<file path="src/rtl/line_dec_pkg.sv">
// Shared types and helpers for the line bit recovery front end.
//   state_e     : decoder state (IDLE / HUNT / TRACK)
//   MODE_NRZ/RZ : values of the rz_mode input
//   sample_ph_* : sampling phases within one bit period of OSR clocks
package line_dec_pkg;

  typedef enum logic [1:0] {
    IDLE  = 2'd0,
    HUNT  = 2'd1,
    TRACK = 2'd2
  } state_e;

  localparam logic MODE_NRZ = 1'b0;
  localparam logic MODE_RZ  = 1'b1;

  // RZ first-half sample point
  function automatic int unsigned sample_ph_quarter(input int unsigned osr);
    return osr / 4;
  endfunction

  // NRZ mid-bit sample point
  function automatic int unsigned sample_ph_half(input int unsigned osr);
    return osr / 2;
  endfunction

  // RZ second-half sample point
  function automatic int unsigned sample_ph_3q(input int unsigned osr);
    return (3 * osr) / 4;
  endfunction

endpackage

</file>
<file path="src/rtl/sync_2ff.sv">
// 1-bit two-flop synchronizer for an asynchronous input.
//   clk, rst_n : clock, asynchronous active-low reset
//   d          : asynchronous input
//   q          : synchronized output (two clocks of latency)
module sync_2ff (
  input  logic clk,
  input  logic rst_n,
  input  logic d,
  output logic q
);

  logic meta_q;
  logic sync_q;

  always_ff @(posedge clk or negedge rst_n) begin
    if (!rst_n) begin
      meta_q <= 1'b0;
      sync_q <= 1'b0;
    end else begin
      meta_q <= d;
      sync_q <= meta_q;
    end
  end

  assign q = sync_q;

endmodule

</file>
<file path="src/rtl/line_bit_recovery.sv">
// Oversampling bit-clock recovery and NRZ/RZ decoder for an asynchronous
// serial line. Emits one decoded bit per bit period while locked.
//   clk, rst_n  : clock, asynchronous active-low reset
//   line_in     : asynchronous serial line
//   rz_mode     : 0 = NRZ, 1 = RZ (change only while enable is 0)
//   enable      : 0 forces IDLE
//   d_out       : last decoded bit, held between strobes
//   d_valid     : one-cycle strobe, new bit on d_out
//   framing_err : one-cycle strobe, RZ line high in the second half of a bit
//   locked      : high while tracking bit timing
module line_bit_recovery
  import line_dec_pkg::*;
#(
  parameter int unsigned OSR     = 8,
  parameter int unsigned MAX_RUN = 15
) (
  input  logic clk,
  input  logic rst_n,
  input  logic line_in,
  input  logic rz_mode,
  input  logic enable,
  output logic d_out,
  output logic d_valid,
  output logic framing_err,
  output logic locked
);

  localparam int unsigned PH_W  = $clog2(OSR);
  localparam int unsigned RUN_W = $clog2(MAX_RUN + 1);

  localparam logic [PH_W-1:0]  PH_Q1   = PH_W'(sample_ph_quarter(OSR));
  localparam logic [PH_W-1:0]  PH_HALF = PH_W'(sample_ph_half(OSR));
  localparam logic [PH_W-1:0]  PH_Q3   = PH_W'(sample_ph_3q(OSR));
  localparam logic [PH_W-1:0]  PH_LAST = PH_W'(OSR - 1);
  localparam logic [RUN_W-1:0] RUN_MAX = RUN_W'(MAX_RUN);

  state_e             state_q, state_d;
  logic [PH_W-1:0]    phase_q, phase_d;
  logic [RUN_W-1:0]   run_q, run_d;
  logic               h1_q, h1_d;
  logic               s3_q;
  logic               d_out_q, d_out_d;
  logic               d_valid_q, d_valid_d;
  logic               framing_err_q, framing_err_d;
  logic               locked_q, locked_d;

  logic               s2;
  logic               line_edge_c;
  logic               wrap_c;
  logic               run_expire_c;
  logic [RUN_W-1:0]   run_inc_c;

  sync_2ff u_sync_line (
    .clk   (clk),
    .rst_n (rst_n),
    .d     (line_in),
    .q     (s2)
  );

  // RZ only trusts rising edges; falling edges sit mid-bit by design
  assign line_edge_c  = (rz_mode == MODE_RZ) ? (s2 & ~s3_q) : (s2 ^ s3_q);
  assign wrap_c       = (phase_q == PH_LAST);
  assign run_inc_c    = run_q + RUN_W'(1);
  assign run_expire_c = wrap_c && !line_edge_c && (run_inc_c == RUN_MAX);

  // State register
  always_ff @(posedge clk or negedge rst_n) begin
    if (!rst_n) state_q <= IDLE;
    else        state_q <= state_d;
  end

  // Next-state logic
  always_comb begin
    state_d = state_q;
    case (state_q)
      IDLE:    if (enable) state_d = HUNT;
      HUNT:    if (line_edge_c) state_d = TRACK;
      TRACK:   if (run_expire_c) state_d = HUNT;
      default: state_d = IDLE;
    endcase
    if (!enable) state_d = IDLE;
  end

  // Phase/run counters, sampling and registered outputs
  always_comb begin
    phase_d       = phase_q;
    run_d         = run_q;
    h1_d          = h1_q;
    d_out_d       = d_out_q;
    d_valid_d     = 1'b0;
    framing_err_d = 1'b0;
    locked_d      = locked_q;
    case (state_q)
      IDLE: begin
        phase_d  = '0;
        run_d    = '0;
        h1_d     = 1'b0;
        locked_d = 1'b0;
      end
      HUNT: begin
        phase_d  = '0;
        run_d    = '0;
        h1_d     = 1'b0;
        locked_d = 1'b0;
        // The edge cycle itself is phase 0
        if (line_edge_c) begin
          phase_d  = PH_W'(1);
          locked_d = 1'b1;
        end
      end
      TRACK: begin
        phase_d = wrap_c ? '0 : phase_q + PH_W'(1);
        if (wrap_c && !line_edge_c) begin
          if (run_expire_c) begin
            run_d    = '0;
            phase_d  = '0;
            locked_d = 1'b0;
          end else begin
            run_d = run_inc_c;
          end
        end
        // Sampling uses the current s2 even when an edge arrives this cycle
        if (rz_mode == MODE_NRZ) begin
          if (phase_q == PH_HALF) begin
            d_out_d   = s2;
            d_valid_d = 1'b1;
          end
        end else begin
          if (phase_q == PH_Q1) h1_d = s2;
          if (phase_q == PH_Q3) begin
            d_out_d       = h1_q & ~s2;
            framing_err_d = s2;
            d_valid_d     = 1'b1;
          end
        end
        // Hard resync on every edge
        if (line_edge_c) begin
          phase_d = PH_W'(1);
          run_d   = '0;
        end
      end
      default: begin
        phase_d  = '0;
        run_d    = '0;
        locked_d = 1'b0;
      end
    endcase
    // Disable wins over everything except the held d_out
    if (!enable) begin
      phase_d       = '0;
      run_d         = '0;
      h1_d          = 1'b0;
      d_valid_d     = 1'b0;
      framing_err_d = 1'b0;
      locked_d      = 1'b0;
    end
  end

  always_ff @(posedge clk or negedge rst_n) begin
    if (!rst_n) begin
      s3_q          <= 1'b0;
      phase_q       <= '0;
      run_q         <= '0;
      h1_q          <= 1'b0;
      d_out_q       <= 1'b0;
      d_valid_q     <= 1'b0;
      framing_err_q <= 1'b0;
      locked_q      <= 1'b0;
    end else begin
      s3_q          <= s2;
      phase_q       <= phase_d;
      run_q         <= run_d;
      h1_q          <= h1_d;
      d_out_q       <= d_out_d;
      d_valid_q     <= d_valid_d;
      framing_err_q <= framing_err_d;
      locked_q      <= locked_d;
    end
  end

  assign d_out       = d_out_q;
  assign d_valid     = d_valid_q;
  assign framing_err = framing_err_q;
  assign locked      = locked_q;

endmodule

</file>
<file path="config.mk">
export PLATFORM = asap7
export DESIGN_NAME = line_bit_recovery
export DESIGN_NICKNAME = d
export VERILOG_FILES = /design/src/rtl/line_dec_pkg.sv /design/src/rtl/sync_2ff.sv /design/src/rtl/line_bit_recovery.sv
export SDC_FILE = /design/constraint.sdc
export NUM_CORES = 1
export LEC_CHECK = 0
export BUFFER_PORTS_ARGS = -buffer_cell BUFx2_ASAP7_75t_R
export CAP_MARGIN = 20
export CORE_MARGIN = 1
export CORE_UTILIZATION = 45
export CORNER = BC
export DETAILED_ROUTE_END_ITERATION = 8
export SYNTH_ARGS = -nofsm -noshare
export SYNTH_HDL_FRONTEND = slang
export SYNTH_HIERARCHICAL = 1
export SYNTH_MINIMUM_KEEP_SIZE = 0
export SYNTH_SLANG_ARGS = --single-unit
</file>
<file path="constraint.sdc">
# times in ps, capacitances in fF
create_clock -name clk -period 330 [get_ports clk]
set_input_delay 49.5 -clock clk [delete_from_list [all_inputs] [get_ports clk]]
set_output_delay 49.5 -clock clk [all_outputs]
set_load 0.5 [all_outputs]
</file>
==> results_dict.tcl, run 1 <==
set metrics [dict create \
    viasPerCell 5.41 \
    cts_setup_buffers 0 \
    insertion_delay_ps 32 \
    top_register "run_q" \
    fill_cells 143 \
    area_growth_pct 17.1 \
    grt_usage 0.0526 \
    status "finished clean" \
    wl_m2_um 84 \
    wl_um 198 \
    fmax_ghz 6.03 \
    final_nets 118 \
    period_minus_slack_ps 166 \
    drtIter0Drc 38 \
    setup_violations 0 \
    wl_m3_um 94 \
    ys_seq_area_frac 0.494 \
    portBuffers 8 \
    synthCells 88 \
    ys_ff_latch 17 \
    antennaDiodeCount 0 \
    h-tree-depth 1 \
    cts_buffers 3 \
    reg_top3 "run_q x4, phase_q x3, state_q x2" \
    gp_congestion 0.474 \
    largest_reg_flops 4 \
    synthArstFlopShare 1.00 \
    slew_headroom 0.823 \
    setup_tns_ps 0 \
    yosysUniqueCellTypes 25 \
    drive_above_1_share 0.295 \
    crit_required_ps 352 \
    core-area_um2 27.4 \
    worst_hold_path_type "in2reg" \
    vias 811 \
    multiInputGateArea_um2 5.39 \
    worst_slew_pin_slew_ps 56.7 \
    drtAntennaViolNets 0 \
    grt_overflow 0 \
    critPathKind "reg2reg" \
    first_pass_iters 2 \
    cts_root_buffer "BUFx2" \
    route.top_layer_used "M5" \
    start_util 0.476 \
    rr_worst_depth 4 \
    stdcell_count 150 \
    slew_viol_final 0 \
    regArea_um2 6.44 \
    die_w_um 7.38 \
    cts_buffer_depth 2 \
    holdPathStages 1 \
    maxCapViolations 0 \
    power.density_nw_per_um2 6940 \
    skew_ps 2.28 \
    cts.clk_slew.worst_paths_ps 21 \
    wl_per_cell_um 1.32 \
    r2r_slack_ps 164 \
    ir_worst_vdd_v 0.00309 \
    netlist_area_um2 13.0 \
    startpoint_type "flop" \
    grt_pass1_vias 805 \
    dominantRegCellSynth "DFFASRHQNx1" \
    io_pins 9 \
    cts_hold_buffers 0 \
    tritoncts "built" \
    leakagePower_nw 6.56 \
    cts_resized 0 \
    m4_length_um 15 \
    clkSinkCount 17 \
    path_max_fanout 6 \
    hold_viol_final 0 \
    dieArea_um2 54.5 \
    grt_pass1_wl_um 348 \
    min_period_over_period 0.502 \
    drc_errors 0 \
    cp-end-kind "flop" \
    arrival_ps 188 \
    die_h_um 7.38 \
    rows 19 \
    avgSynthCellArea_um2 0.148 \
    dp_cells 146 \
    grt_max_degree 18 \
    hpwl_um 146 \
    yosysWarnings 33 \
    rsz0062_at_grt "false" \
]
layer usage:
layer / GRT usage / vias to the layer above
M6: 0 / 0
M3: 0.101 / 32
M7: 0 / -
M2: 0.120 / 451
M5: 0.0179 / 0
M4: 0.0200 / 6
M1: - / 322
synthesized netlist by cell type (all sizes together) (3+ instances only):
cell type,instances,area share
AOI21,3,0.027
AO21,5,0.036
INV,15,0.055
OR3,3,0.020
BUF,3,0.031
NOR2,4,0.027
OA21,5,0.039
OA211,4,0.036
AND3,6,0.040
AND4,4,0.031
AND2,5,0.034
DFFASRHQN,17,0.49
critical path: stages (launching register included):
cell and delay (ps):
DFFASRHQNx1 65, NOR3x1 29, OA211x2 36, NOR2x1 7
OA21x2 16
final cells by class:
class / instances / share of cell area
inverters: 15 / 0.0468
well taps: 38 / 0.0725
tie cells: 17 / 0.0487
repair buffers: 8 / 0.0382
clock buffers: 4 / 0.0191
multi-input cells: 51 / 0.353
flip-flops and latches: 17 / 0.422
final timing paths:
check	from	endpoint
max	phase_q[1]	run_q[2]
min	line_in	u_sync_line/meta_q
max reg2reg	phase_q[1]	run_q[2]
min reg2reg	u_sync_line/meta_q	u_sync_line/q
max in group asynchronous	rst_n	state_q[0]
min in group asynchronous	rst_n	d_out
power breakdown:
| group | switching, mW | total [mW] | leakage [nW] | internal [mW] |
|---|---|---|---|---|
| logic | 0.00846 | 0.0130 | 4.58 | 0.00453 |
| registers | 0.00257 | 0.0531 | 1.80 | 0.0506 |
| clock network | 0.0237 | 0.0399 | 0.174 | 0.0162 |
cells in the final DEF, fill, tap and decap left out, drive strengths merged, types with 5 or more instances in the layout:
cell type,n
DFFASRHQN,17
TIEHI,17
INV,15
AND2,5
BUF,12
OA21,5
AO21,5
AND3,6
per-stage QoR:
stage | setup slack (ps) | total power, mW | cell area, um^2 | util | hold WS [ps]
finish | 164 | 0.106 | 15.3 | 0.557 | 13.6
global placement | 165 | 0.0674 | 15.0 | 0.547 | 34.6
floorplan | 180 | 0.0643 | 13.7 | - | 32.6
CTS | 165 | 0.107 | 15.3 | 0.557 | 13.0
detailed placement | 164 | 0.0676 | 15.0 | 0.547 | 34.9
global route | 160 | 0.110 | 15.3 | 0.557 | 12.2
cells by family after synthesis:
logic type             after synthesis  synth area share
AND/OR/NAND/NOR                     30             0.232
AO/OA/AOI/OAI                       19             0.155
buffers and inverters               18            0.0860
flip-flops                          17             0.494
XOR/XNOR                             2            0.0257
other                                2           0.00670
No activity file was read; power rests on OpenSTA's default activity.
==> run 2, diff against run 1 <==
Clock period 330 ps to 160 ps, I/O delays scaled along.
==> run 2 against run 1 <==
Compared with the run above:
- sequential share of layout area fell by 2.1 points
- worst setup slack got worse by 160 ps
- clock skew rose by 0.063 ps
- die area did not move
- combinational power rose by 130%
- worst hold slack got worse by 6.9 ps
- maximum frequency rose by 5.6%
- register-to-register slack got worse by 160 ps
- clock-buffer cell count did not move
- cell area rose by 5.2%
- clock power rose by 100%
- highest routed layer unchanged
==> results_dict.tcl, run 2 (synthesized netlist as in run 1, its figures left out) <==
set metrics [dict create \
    dieArea_um2 54.5 \
    fmax_ghz 6.37 \
    path_cells "NOR3x1, OA211x2, NOR2x1, OA21x2" \
    vias 852 \
    slew_headroom 0.837 \
    layout_common_cells "17 x DFFASRHQNx1, 17 x TIEHIx1, 15 x BUFx2" \
    status "finished clean" \
    startpoint_type "flop" \
    regArea_um2 6.44 \
    stdcell_count 159 \
    worst_slew_pin_slew_ps 52.1 \
    area_growth_pct 23.2 \
    period_minus_slack_ps 157 \
    worst_hold_path_type "in2async" \
    finalWorstSetupSlack_ps 3.05 \
    switchingPower_uw 71.4 \
    viasPerCell 5.36 \
    first_pass_iters 2 \
    cp-end-kind "flop" \
    fill_cells 159 \
    fin_total_pwr_uw 221 \
    start_util 0.476 \
    leakagePower_nw 7.62 \
    critPathTopFamily "flip-flops" \
    critPathKind "reg2reg" \
    power.internal_uw 150 \
    arrival_ps 177 \
    rows 19 \
    insertion_delay_ps 32 \
    setup_violations 0 \
    drtAntennaViolNets 0 \
    wl_um 203 \
    tritoncts "built" \
    cts_buffer_depth 2 \
    grt_max_degree 18 \
    dp_cells 151 \
    cts_root_buffer "BUFx2" \
    path_max_fanout 6 \
    swShare 0.323 \
    ir_worst_vdd_v 0.00730 \
    grt_pass1_wl_um 343 \
    clkSinkCount 17 \
    multiInputGateArea_um2 5.39 \
    clock_power_share 0.368 \
    drtIter0Drc 27 \
    cts.clk_slew.worst_paths_ps 21 \
    die_h_um 7.38 \
    gp_congestion 0.486 \
    antennaDiodeCount 0 \
    top_register "run_q" \
    min_period_over_period 0.981 \
    p_seq_frac 0.494 \
    grt_overflow 0 \
    crit_required_ps 180 \
    portBuffers 8 \
    largest_reg_flops 4 \
    wl_per_cell_um 1.28 \
    grt_usage 0.0512 \
    combPwrFrac 0.138 \
    drc_errors 0 \
    core-area_um2 27.4 \
    h-tree-depth 1 \
    cpMaxStageDelayCell "DFFASRHQNx1" \
    final_nets 127 \
    io_pins 9 \
    dp_slack_ps -0.726 \
    hpwl_um 156 \
    reg_top3 "run_q x4, phase_q x3, state_q x2" \
    die_w_um 7.38 \
    maxCapViolations 0 \
    grt_pass1_vias 843 \
    drive_above_1_share 0.347 \
    cts_buffers 3 \
    skew_ps 2.35 \
    worstPathBufferInverterCount 0 \
    rsz0062_at_grt "false" \
    slowest_delay_ps 58 \
    hold_viol_final 0 \
    power.density_nw_per_um2 13700 \
    slew_viol_final 0 \
]
## run 2: area by class of cell
cell class	count	area share
flip-flops and latches	17	0.401
multi-input cells	51	0.335
repair buffers	17	0.0861
well taps	38	0.0689
tie cells	17	0.0462
inverters	15	0.0444
clock buffers	4	0.0181
## run 2: power groups by stage
stage / Sequential [mW] / Clock, mW / Combinational [mW]
after detailed placement: 0.112 / 0 / 0.0285
after global routing: 0.109 / 0.0873 / 0.0322
final: 0.109 / 0.0814 / 0.0305
after global placement: 0.112 / 0 / 0.0283
after floorplan: 0.111 / 0 / 0.0215
after CTS: 0.109 / 0.0827 / 0.0304
## run 2: final timing paths
check | from | endpoint | slack (ps) | cells past startpoint
min in group clk | enable | d_valid | 10 | 2
hold / removal | rst_n | h1_q | 7 | 2
hold reg to reg | u_sync_line/meta_q | u_sync_line/q | 35 | 1
setup / recovery | phase_q[0] | run_q[2] | 3 | 4
max in group asynchronous | rst_n | run_q[0] | 142 | 2
setup reg to reg | phase_q[0] | run_q[2] | 3 | 4
## run 2: worst register-to-register path: stages, from the launching register on
cell,delay (ps)
DFFASRHQNx1,58
NOR3x1,29
OA211x2,36
NOR2x1,8
OA21x2,15
## run 2: repair_timing
item	in CTS	in global routing
resized for setup	0	0
setup buffers	1	0
hold buffers	3	0
hold endpoints to repair	18	0
endpoints found under the setup margin	2	0
## run 2: per-layer routing
metal | GRT usage | wire, um | part of all wire
M7 | 0 | 0 | 0
M4 | 0.0208 | 12 | 0.059
M2 | 0.110 | 85 | 0.42
M5 | 0.0114 | 3 | 0.015
M6 | 0 | 0 | 0
M3 | 0.108 | 101 | 0.50
## run 2: metrics by stage
stage	instance area (um^2)	util	TNS [ps]	hold WS, ps
CTS	16.1	0.586	0	7.27
global placement	15.4	0.562	0	25.1
floorplan	13.7	-	0	7.10
global route	16.1	0.586	0	6.19
finish	16.1	0.586	0	6.72
detailed placement	15.4	0.562	-0.726	25.1
==> run 3, diff against run 2 <==
Clock period 160 ps to 197 ps, I/O delays scaled along.
==> run 3 against run 2 <==
Compared with the run above:
- register-to-register slack gained 26 ps
- final cell count shrank 4.4%
- sequential share of layout area grew 1.7 points
- maximum frequency shrank 6.8%
- cell area shrank 4.1%
- clock skew shrank 0.13 ps
- critical path depth is the same
- first-iteration DRC count grew 26%
- critical endpoint unchanged
- largest cell class unchanged
- global-route usage shrank 0.11 points
- worst setup slack gained 26 ps
==> results_dict.tcl, run 3 (synthesized netlist as in run 1, its figures left out) <==
set metrics [dict create \
    gp_congestion 0.477 \
    power.density_nw_per_um2 11600 \
    slew_headroom 0.832 \
    switchingPower_uw 58.1 \
    layout_common_cells "17 x DFFASRHQNx1, 17 x TIEHIx1, 14 x BUFx2" \
    dieArea_um2 54.5 \
    arrival_ps 189 \
    cts.clk_slew.worst_paths_ps 21 \
    regArea_um2 6.44 \
    wl_um 189 \
    insertion_delay_ps 32 \
    first_pass_iters 2 \
    stdcell_count 152 \
    path_max_fanout 8 \
    crit_required_ps 217 \
    slowest_delay_ps 64 \
    min_from "line_in" \
    grt_pass1_wl_um 327 \
    fmax_ghz 5.94 \
    critPathLaunch "phase_q[0]" \
    grt_overflow 0 \
    area_growth_pct 18.2 \
    die_h_um 7.38 \
    clkSinkCount 17 \
    rr_worst_depth 4 \
    regToRegStartpoint "phase_q[0]" \
    cts_buffer_depth 2 \
    drc_errors 0 \
    start_util 0.476 \
    path_cells "NOR3x1, OA211x2, NOR2x1, OA21x2" \
    p_seq_frac 0.500 \
    status "finished clean" \
    cts_root_buffer "BUFx2" \
    cts_resized 0 \
    dp_cells 146 \
    swShare 0.326 \
    drtIter0Drc 34 \
    drtAntennaViolNets 0 \
    reg_top3 "run_q x4, phase_q x3, state_q x2" \
    vias 817 \
    rsz0062_at_grt "false" \
    grt_pass1_vias 769 \
    skew_ps 2.21 \
    largest_reg_flops 4 \
    drive_above_1_share 0.307 \
    fill_cells 145 \
    die_w_um 7.38 \
    maxCapViolations 0 \
    clock_power_share 0.375 \
    final_nets 120 \
    slew_viol_final 0 \
    antennaDiodeCount 0 \
    h-tree-depth 1 \
    top_register "run_q" \
    core-area_um2 27.4 \
    setup_violations 0 \
    rows 19 \
    cp-end-kind "flop" \
    power.internal_uw 120 \
    worst_slew_pin_slew_ps 53.8 \
    io_pins 9 \
    portBuffers 8 \
    cts_buffers 3 \
    tritoncts "built" \
    viasPerCell 5.38 \
    hold_viol_final 0 \
    hpwl_um 144 \
    period_minus_slack_ps 168 \
    worst_hold_path_type "in2reg" \
    critPathKind "reg2reg" \
    startpoint_type "flop" \
    cpMaxStageDelayCell "DFFASRHQNx1" \
    multiInputGateArea_um2 5.39 \
    leakagePower_nw 6.64 \
    holdPathStages 2 \
    grt_usage 0.0501 \
    combPwrFrac 0.125 \
    min_period_over_period 0.855 \
    wl_per_cell_um 1.24 \
    ir_worst_vdd_v 0.00458 \
    setup_tns_ps 0 \
    grt_max_degree 18 \
]
run 3: layout make-up:
| type | instances | area share |
|---|---|---|
| multi-input cells | 51 | 0.350 |
| flip-flops and latches | 17 | 0.418 |
| inverters | 15 | 0.0463 |
| tie cells | 17 | 0.0482 |
| well taps | 38 | 0.0718 |
| repair buffers | 10 | 0.0473 |
| clock buffers | 4 | 0.0189 |
run 3: critical path, delay by kind of cell (launching register included):
family,cells,cell delay [ps]
flip-flops,1,64
AND/OR/NAND/NOR,2,38
AO/OA/AOI/OAI,2,52
run 3: worst paths after layout:
check                                          end  slack [ps]
worst max-delay path                      run_q[2]          29
worst min-delay path            u_sync_line/meta_q           5
worst max register to register            run_q[2]          29
worst min register to register       u_sync_line/q          35
max in group asynchronous                   locked         173
min in group asynchronous                     h1_q          12
run 3: metrics by stage:
step	util	hold WS (ps)	setup WS, ps	power, mW	cell area, um^2
floorplan	-	12.6	47.0	0.108	13.7
global placement	0.547	30.7	36.8	0.113	15.0
detailed placement	0.547	30.7	33.7	0.113	15.0
CTS	0.560	0.732	30.8	0.180	15.4
global route	0.562	3.57	23.8	0.186	15.4
finish	0.562	5.01	28.6	0.178	15.4
run 3: what timing repair did:
action | 4_1_cts | 5_1_grt
setup buffers | 0 | 0
hold endpoints to repair | 1 | 4
hold buffers | 1 | 1
run 3: power by group through the flow:
stage	clock, mW	sequential [mW]	combinational, mW
5_1_grt	0.0724	0.0893	0.0237
6_report	0.0668	0.0891	0.0223
4_1_cts	0.0689	0.0891	0.0220
2_1_floorplan	0	0.0903	0.0175
3_3_place_gp	0	0.0915	0.0214
3_5_place_dp	0	0.0917	0.0215
run 3: layer usage:
metal	share of wire	vias up	routed length, um	global-route usage
M1	-	326	-	-
M2	0.40	456	76	0.108
M3	0.50	25	94	0.0967
M4	0.058	10	11	0.0176
M5	0.037	0	7	0.0253
M6	0	0	0	0
M7	0	-	0	0
